File: src/rtl/mem_datos_pkg.sv
// ----------------------------------------------------------------------------
// mem_datos_pkg : size/state encodings and lane-mask helpers for mem_datos
// Rev 1.0
// ----------------------------------------------------------------------------
`default_nettype none

package mem_datos_pkg;

  localparam logic [1:0] SZ_B = 2'b00;
  localparam logic [1:0] SZ_H = 2'b01;
  localparam logic [1:0] SZ_W = 2'b10;
  localparam logic [1:0] SZ_D = 2'b11;

  typedef enum logic [0:0] {
    ST_INIT = 1'b0,
    ST_RUN  = 1'b1
  } state_t;

  // Byte-lane enables for a 2^size byte access at byte offset off (up to 8 lanes).
  function automatic logic [7:0] lane_mask(input logic [1:0] size, input logic [2:0] off);
    logic [15:0] m;
    m = ((16'd1 << (4'd1 << size)) - 16'd1) << off;
    return m[7:0];
  endfunction

  function automatic logic is_aligned(input logic [1:0] size, input logic [2:0] off);
    logic [2:0] low;
    low = 3'((4'd1 << size) - 4'd1);
    return (off & low) == 3'd0;
  endfunction

endpackage

`default_nettype wire

File: src/rtl/mem_ext.sv
// ----------------------------------------------------------------------------
// mem_ext : load lane select with sign/zero extension
// Rev 1.0
// ----------------------------------------------------------------------------
`default_nettype none

module mem_ext
  import mem_datos_pkg::*;
#(
  parameter  int DATA_W = 32,
  localparam int OB     = $clog2(DATA_W/8)
) (
  input  logic [DATA_W-1:0] i_data,
  input  logic [1:0]        i_size,
  input  logic [OB-1:0]     i_off,
  input  logic              i_signed,
  output logic [DATA_W-1:0] o_data
);

  localparam logic [DATA_W-1:0] ONE = {{(DATA_W-1){1'b0}}, 1'b1};

  logic [DATA_W-1:0] w_sh;
  logic [DATA_W-1:0] w_keep;
  logic [6:0]        w_nbits;
  logic              w_sign;

  always_comb begin
    w_sh    = i_data >> {i_off, 3'b000};
    w_nbits = 7'd8 << i_size;
    // A shift of DATA_W or more yields 0, so a full-width access keeps every bit.
    w_keep  = (ONE << w_nbits) - ONE;
    w_sign  = 1'b0;
    case (i_size)
      SZ_B:    w_sign = w_sh[7];
      SZ_H:    w_sign = w_sh[15];
      default: w_sign = w_sh[31];
    endcase
    o_data = (w_sh & w_keep) | ({DATA_W{i_signed & w_sign}} & ~w_keep);
  end

endmodule

`default_nettype wire

File: src/rtl/mem_datos.sv
// ----------------------------------------------------------------------------
// mem_datos : byte-lane data memory with valid/ready requests and init sweep
// Rev 1.0
// ----------------------------------------------------------------------------
`default_nettype none

module mem_datos
  import mem_datos_pkg::*;
#(
  parameter int DATA_W = 32,
  parameter int DEPTH  = 128,
  parameter int ADDR_W = 10,
  parameter int RD_LAT = 1
) (
  input  logic              reloj,
  input  logic              reset_n,
  input  logic              req_valid,
  output logic              req_ready,
  input  logic              req_we,
  input  logic [1:0]        req_size,
  input  logic              req_signed,
  input  logic [ADDR_W-1:0] req_addr,
  input  logic [DATA_W-1:0] req_wdata,
  output logic              rsp_valid,
  output logic [DATA_W-1:0] rsp_data,
  output logic              rsp_err
);

  localparam int NB    = DATA_W/8;
  localparam int OB    = $clog2(NB);
  localparam int RA_W  = $clog2(DEPTH);
  localparam int CLR_W = $clog2(DEPTH+1);
  localparam int IDX_W = ADDR_W - OB;

  state_t             r_state;
  logic [CLR_W-1:0]   r_clr;
  logic [DATA_W-1:0]  r_mem [DEPTH];
  logic [DATA_W-1:0]  r_rdata;

  logic               w_acc;
  logic [OB-1:0]      w_off;
  logic [IDX_W-1:0]   w_idx;
  logic               w_err;
  logic [NB-1:0]      w_mask;
  logic [DATA_W-1:0]  w_wsh;
  logic [NB-1:0]      w_we;
  logic [RA_W-1:0]    w_wa;
  logic [DATA_W-1:0]  w_wd;

  assign req_ready = (r_state == ST_RUN);
  assign w_acc     = req_valid & req_ready;
  assign w_off     = req_addr[OB-1:0];
  assign w_idx     = req_addr[ADDR_W-1:OB];
  assign w_err     = !is_aligned(req_size, 3'(w_off))
                   | (32'(w_idx) >= 32'(DEPTH))
                   | ((4'd1 << req_size) > 4'(NB));
  assign w_mask    = NB'(lane_mask(req_size, 3'(w_off)));
  assign w_wsh     = req_wdata << {w_off, 3'b000};

  always_ff @(posedge reloj) begin
    if (!reset_n) begin
      r_state <= ST_INIT;
      r_clr   <= '0;
    end else if (r_state == ST_INIT) begin
      if (r_clr == CLR_W'(DEPTH)) r_state <= ST_RUN;
      else                        r_clr   <= r_clr + CLR_W'(1);
    end
  end

  // The clearing sweep owns the write port during INIT; stores own it in RUN.
  always_comb begin
    w_we = '0;
    w_wa = r_clr[RA_W-1:0];
    w_wd = '0;
    if (r_state == ST_INIT) begin
      if (r_clr < CLR_W'(DEPTH)) w_we = '1;
    end else if (w_acc && req_we && !w_err) begin
      w_we = w_mask;
      w_wa = w_idx[RA_W-1:0];
      w_wd = w_wsh;
    end
  end

  always_ff @(posedge reloj) begin
    for (int b = 0; b < NB; b++) begin
      if (w_we[b]) r_mem[w_wa][b*8 +: 8] <= w_wd[b*8 +: 8];
    end
    r_rdata <= r_mem[w_idx[RA_W-1:0]];
  end

  logic          r_a_v, r_a_ld, r_a_err, r_a_sgn;
  logic [1:0]    r_a_size;
  logic [OB-1:0] r_a_off;

  always_ff @(posedge reloj) begin
    if (!reset_n) begin
      r_a_v    <= 1'b0;
      r_a_ld   <= 1'b0;
      r_a_err  <= 1'b0;
      r_a_sgn  <= 1'b0;
      r_a_size <= SZ_B;
      r_a_off  <= '0;
    end else begin
      r_a_v    <= w_acc;
      r_a_ld   <= !req_we && !w_err;
      r_a_err  <= w_err;
      r_a_sgn  <= req_signed;
      r_a_size <= req_size;
      r_a_off  <= w_off;
    end
  end

  logic [DATA_W-1:0] w_ext;

  mem_ext #(
    .DATA_W (DATA_W)
  ) u_ext (
    .i_data   (r_rdata),
    .i_size   (r_a_size),
    .i_off    (r_a_off),
    .i_signed (r_a_sgn),
    .o_data   (w_ext)
  );

  logic              r_b_v, r_b_err;
  logic [DATA_W-1:0] r_b_data;

  always_ff @(posedge reloj) begin
    if (!reset_n) begin
      r_b_v    <= 1'b0;
      r_b_err  <= 1'b0;
      r_b_data <= '0;
    end else begin
      r_b_v    <= r_a_v;
      r_b_err  <= r_a_v && r_a_err;
      r_b_data <= (r_a_v && r_a_ld) ? w_ext : '0;
    end
  end

  generate
    if (RD_LAT == 2) begin : g_lat2
      logic              r_c_v, r_c_err;
      logic [DATA_W-1:0] r_c_data;

      always_ff @(posedge reloj) begin
        if (!reset_n) begin
          r_c_v    <= 1'b0;
          r_c_err  <= 1'b0;
          r_c_data <= '0;
        end else begin
          r_c_v    <= r_b_v;
          r_c_err  <= r_b_err;
          r_c_data <= r_b_data;
        end
      end

      assign rsp_valid = r_c_v;
      assign rsp_err   = r_c_err;
      assign rsp_data  = r_c_data;
    end else begin : g_lat1
      assign rsp_valid = r_b_v;
      assign rsp_err   = r_b_err;
      assign rsp_data  = r_b_data;
    end
  endgenerate

endmodule

`default_nettype wire

File: config.mk
export PLATFORM = ihp-sg13g2
export DESIGN_NAME = mem_datos
export DESIGN_NICKNAME = d
export VERILOG_FILES = /design/src/rtl/mem_datos_pkg.sv /design/src/rtl/mem_ext.sv /design/src/rtl/mem_datos.sv
export SDC_FILE = /design/constraint.sdc
export NUM_CORES = 2
export LEC_CHECK = 0
export ABC_AREA = 0
export ABC_CLOCK_PERIOD_IN_PS = 3650
export BUFFER_PORTS_ARGS = -buffer_cell sg13g2_buf_2
export CAP_MARGIN = 20
export CORE_ASPECT_RATIO = 2
export CORE_MARGIN = 25
export CORE_UTILIZATION = 56
export CTS_BUF_LIST = sg13g2_buf_2 sg13g2_buf_4 sg13g2_buf_8
export DETAILED_ROUTE_END_ITERATION = 6
export PLACE_DENSITY = 0.73
export SETUP_SLACK_MARGIN = 0.2
export SYNTH_ARGS = -nofsm -noshare
export SYNTH_HDL_FRONTEND = slang
export SYNTH_SLANG_ARGS = --single-unit
File: constraint.sdc
create_clock -name reloj -period 3.65 [get_ports reloj]
set_clock_uncertainty 0.05 [all_clocks]
set_input_delay 0.1825 -clock reloj [delete_from_list [all_inputs] [get_ports reloj]]
set_output_delay 0.1825 -clock reloj [all_outputs]
set_load 0.02 [all_outputs]
# After elaboration in Yosys (flattened, before gate mapping)
# Memories as Yosys holds them, arrays and structs flattened. A register that Yosys moved wholly into a read port is not among the register bits.
# Cells that the tools add are included.
# classes
add_sub_neg	4
magnitude_cmp	3
n_eq_ne	2
shift	7
n_mux	18
bitwise	11
reduce_logical	12
# ops
operator	count
bitwise AND 32 bit	2
two-way mux 32 bit	2
NOT 32 bit	1
bitwise OR 32 bit	1
<< shifter 1 x 7 -> 32 bit (first input constant)	1
<< shifter 32 x 5 -> 32 bit	1
>> shifter 32 x 5 -> 32 bit	1
subtractor 32 x 1 -> 32 bit (second input constant)	1
<< shifter 1 x 4 -> 16 bit (first input constant)	1
<< shifter 16 x 2 -> 4 bit	1
subtractor 16 x 1 -> 16 bit (second input constant)	1
two-way mux 7 bit	2
two-way mux 4 bit	3
two-way mux 1 bit	10
adder 8 x 1 -> 8 bit (second input constant)	1
equality test 8 bit (second input constant)	1
greater-or-equal comparator 8 bit (second input constant)	1
less-than comparator 8 bit (second input constant)	1
<< shifter 4 x 2 -> 7 bit (first input constant)	1
logical AND 1 bit	5
> comparator 4 x 3 -> 1 bit (second input constant)	1
AND reduction 2 bit	2
<< shifter 1 x 2 -> 4 bit (first input constant)	1
bitwise AND 2 x 3 -> 3 bit	1
9 further kinds	14
# totals
regBits	51
mem_bits_rw	4096
input_bits	49
out_inout_bits	35
mem_count	1
# memory_table
memory	words	word_bits	read_ports	rd_ports_with_merged_regs	write_ports	line_no	source
r_mem	128	32	1	1	1	mem_datos.sv:37	logic [DATA_W-1:0] r_mem [DEPTH];

# Longest topological paths before layout
# depth
word_depth	13
mapped_depth	15

# Modules after synthesis
# From an unflattened synthesis, not the netlist that was laid out.
# hier_totals
cells_unflattened	13420
area_unflattened_um2	365515.2
# modules_own_cells
module	n_inst	cells_each	area_per_inst_um2	seq_area_each_um2
mem_datos	1	13298	364192.8	204724.2
mem_ext	1	122	1322.4	0.0

# Least setup slack after synthesis
# OpenSTA, ideal clock, no wires.
# synth_path
kind	in2reg
from	input port req_addr[0]
to	memory r_mem[10][19]
setup_ns	0.122
t_arrival_ns	1.671
t_required_ns	3.478
setup_slack_ns	1.807
path_stages	14
cell_sequence	buf_8 > o21ai_1 > a22oi_1 > buf_8 > or3_2 > buf_16 > buf_16 > mux2_1 > buf_4 > and2_1 > buf_8 > nor2b_1 > buf_8 > mux2_1
# synth_via
elab_chain_cells	11
# synth_rtl
item	line_no	source
from (decl)	mem_datos.sv:22	input logic [ADDR_W-1:0] req_addr,
bitwise AND 2 x 3 -> 3 bit	mem_datos_pkg.sv:29	return (off & low) == 3'd0;
zero test 3 bit	mem_datos_pkg.sv:29	
zero test 1 bit	mem_datos.sv:54	assign w_err = !is_aligned(req_size, 3'(w_off))
bitwise OR 1 bit	mem_datos.sv:55	| (32'(w_idx) >= 32'(DEPTH))
bitwise OR 1 bit	mem_datos.sv:56	| ((4'd1 << req_size) > 4'(NB));
zero test 1 bit	mem_datos.sv:77	end else if (w_acc && req_we && !w_err) begin
logical AND 1 bit	mem_datos.sv:77	
two-way mux 4 bit	mem_datos.sv:77	
two-way mux 4 bit	mem_datos.sv:75	if (r_state == ST_INIT) begin
two-way mux 1 bit	mem_datos.sv:86	if (w_we[b]) r_mem[w_wa][b*8 +: 8] <= w_wd[b*8 +: 8];
two-way mux 1 bit (not written as such)	mem_datos.sv:86	
to (decl)	mem_datos.sv:37	
# Several ways; a longest one is shown, not always the timed one.

# Worst setup path after layout
# layout_path
from	register r_state (netlist: req_ready)
to	memory r_mem[11][21]
# layout_via
elab_chain_cells	7
# layout_rtl
item	line_no	source
from (decl)	mem_datos.sv:35	state_t r_state;
from (signal assigned)	mem_datos.sv:62	r_state <= ST_INIT;
from (signal assigned)	mem_datos.sv:65	if (r_clr == CLR_W'(DEPTH)) r_state <= ST_RUN;
bitwise AND 1 bit	mem_datos.sv:51	assign w_acc = req_valid & req_ready;
logical AND 1 bit (2 in series)	mem_datos.sv:77	
two-way mux 4 bit	mem_datos.sv:77	
two-way mux 4 bit	mem_datos.sv:75	
two-way mux 1 bit	mem_datos.sv:86	
two-way mux 1 bit (not written as such)	mem_datos.sv:86	
# Several ways; a longest one is shown, not always the timed one.

==> impl_metrics.env <==
export IMPL_mostFrequentLayoutCell="mux2_1"
export IMPL_cts_setup_buffers=0
export IMPL_cts_hold_buf=46
export IMPL_drt_initial_drc_count=12000
export IMPL_relSlewSlack_pct=65.0
export IMPL_grt_overflow_total=0
export IMPL_core_area_um2=661000
export IMPL_crit_fanout=8
export IMPL_tritoncts="built"
export IMPL_fillers=30500
export IMPL_routabilityCongestion=0.547
export IMPL_syn_area_um2=371000
export IMPL_insertion_delay_ps=660
export IMPL_die_area_um2=751000
export IMPL_critPathCaptureType="flop"
export IMPL_report_final_hold_viol_count=0
export IMPL_power_density_nw_per_um2=230
export IMPL_num_vias=129000
export IMPL_avgSynthCellArea_um2=27.2
export IMPL_io_pin_count=84
export IMPL_grt_max_degree=17
export IMPL_fin_crit_ps=3210
export IMPL_max_freq_mhz=311
export IMPL_hold_path_class="reg2reg"
export IMPL_drt_pass1_iterations=5
export IMPL_p_leak_nw=18300
export IMPL_syn_inst=13600
export IMPL_vias_per_cell=6.85
export IMPL_tns_ps=0
export IMPL_grt_pass1_vias=127000
export IMPL_portBuffers=83
export IMPL_finalSetupViolations=0
export IMPL_wl_per_cell_um=48.0
export IMPL_drt_wl_total_um=902000
export IMPL_tightest_slew_ps=878
export IMPL_synth_seq_cells=4179
export IMPL_mostFrequentLayoutCells="4371 x mux2_1, 4179 x dfrbpq_1, 4179 x tiehi, 1429 x buf_1, 975 x mux4_1"
export IMPL_outcome="complete, but fails checks"
export IMPL_ctsHtreeMaxLevel=7
export IMPL_antenna_left=0
export IMPL_clock_root_buffer="buf_8"
export IMPL_drv_fanout=11
export IMPL_fin_nets=18700
export IMPL_die_w_um=625
export IMPL_grt_pass1_wl_um=1220000
export IMPL_clock_path_buffers=4
export IMPL_fin_area_um2=408000
export IMPL_vdd_drop_max_mv=5.35
export IMPL_yosys_warnings=1
export IMPL_drive_above_1_share_pct=7.85
export IMPL_hpwlAfterDp_um=706000
export IMPL_clkTransAtPathRegs_ps=40
export IMPL_ctsResizeCount=0
export IMPL_area_growth_pct=10.0
export IMPL_start_util_pct=56.1
export IMPL_post_route_period_util_pct=88.1
export IMPL_synth_ff_type="dfrbpq_1"
export IMPL_crit_type="reg2reg"
export IMPL_cts_sinks=4179
export IMPL_arrival_ps=3690
export IMPL_critPathLaunchType="flop"
export IMPL_numCtsBuffers=660
export IMPL_required_ps=4130
export IMPL_drc=0
export IMPL_drv_slew=0
export IMPL_place_area_um2=389000
export IMPL_taps=0
export IMPL_grt_use_total_pct=14.9
export IMPL_maxCapViolCount=0
export IMPL_ys_seq_area_share_pct=55.2
export IMPL_antenna_found_initial=65
export IMPL_violations="fanout limit"
export IMPL_rsz0062_at_grt="false"
export IMPL_die_h_um=1200
export IMPL_ys_types=43
export IMPL_rows=304
[Yosys cell counts, drive strengths merged (105+ instances only)]
library cell  number  area share [%]
o21ai            375            0.92
mux2            4373              21
buf             1659             7.3
nand2b           231            0.58
a221oi           157            0.61
nor2b            136            0.43
and2             105            0.26
a22oi            108            0.32
dfrbpq          4179              55
mux4             975              10
nand2            637             1.3
nor2             291            0.66
a21oi            123            0.31
[where the power goes]
group / switching, mW / internal [mW]
logic: 2.30 / 1.63
clock network: 12.4 / 15.6
registers: 0.0680 / 61.9
[path summary, 6_finish.rpt]
path	startpoint	to	slack [ps]	cells past startpoint
setup / recovery	req_ready	r_mem[11][21]	440	9
hold / removal	r_mem[51][0]	r_mem[51][0]	240	2
setup reg to reg	req_ready	r_mem[11][21]	440	9
hold reg to reg	r_mem[51][0]	r_mem[51][0]	240	2
[critical path, stage by stage (launching register included)]
cell and delay (ps):
dfrbpq_1 260, nand3_1 310, or3_2 330, a21o_1 260, nor2_2 420, buf_4 290, buf_1 270, nand2_1 370
buf_1 300, mux2_1 190
[layer usage]
metal   wire length (µm)  track usage, %
Metal2            478000            38.9
Metal3            334000            19.9
Metal4             85900            2.57
Metal5              4500           0.163
[logic make-up after synthesis]
group                     synth area share [%]
and+or+nand+nor                           3.85
xor gates and xnor gates                0.0313
AOI/OAI and AO/OA                         2.20
other                                  0.00196
muxes                                     31.4
buffers and inverters                     7.32
DFF                                       55.2
[final cells by class]
| class | instances | area (µm²) | area share (%) |
|---|---|---|---|
| sequential | 4179 | 205000 | 50.2 |
| multi-input combinational | 7749 | 139000 | 34.1 |
| tie | 4179 | 30300 | 7.43 |
| clock buffer | 778 | 18400 | 4.50 |
| timing repair buffer | 1859 | 15400 | 3.78 |
| inverter | 29 | 161 | 0.0396 |
| antenna | 25 | 136 | 0.0333 |
| clock inverter | 1 | 7.26 | 0.00178 |
[flip-flops by register name, summed over array words and instances (netlist names)]
signal     flops
r_a_sgn        1
rsp_valid      1
rsp_err        1
rsp_data      32
r_a_err        1
r_rdata       32
r_mem       4096
req_ready      1
r_clr          8
r_a_size       2
r_a_ld         1
r_a_off        2
r_a_v          1
[stage by stage]
step	utilization, %	setup slack (ps)	power (mW)	instances	hold slack [ps]
floorplan	-	1810	65.5	17800	194
global placement	58.8	185	66.4	17900	222
detailed placement	58.8	156	66.4	17900	226
CTS	61.7	502	93.6	18800	5.09
global route	61.7	329	95.6	18800	6.95
finish	61.8	436	94.0	18800	235
Note: power is estimated with default switching activity, not from simulation.
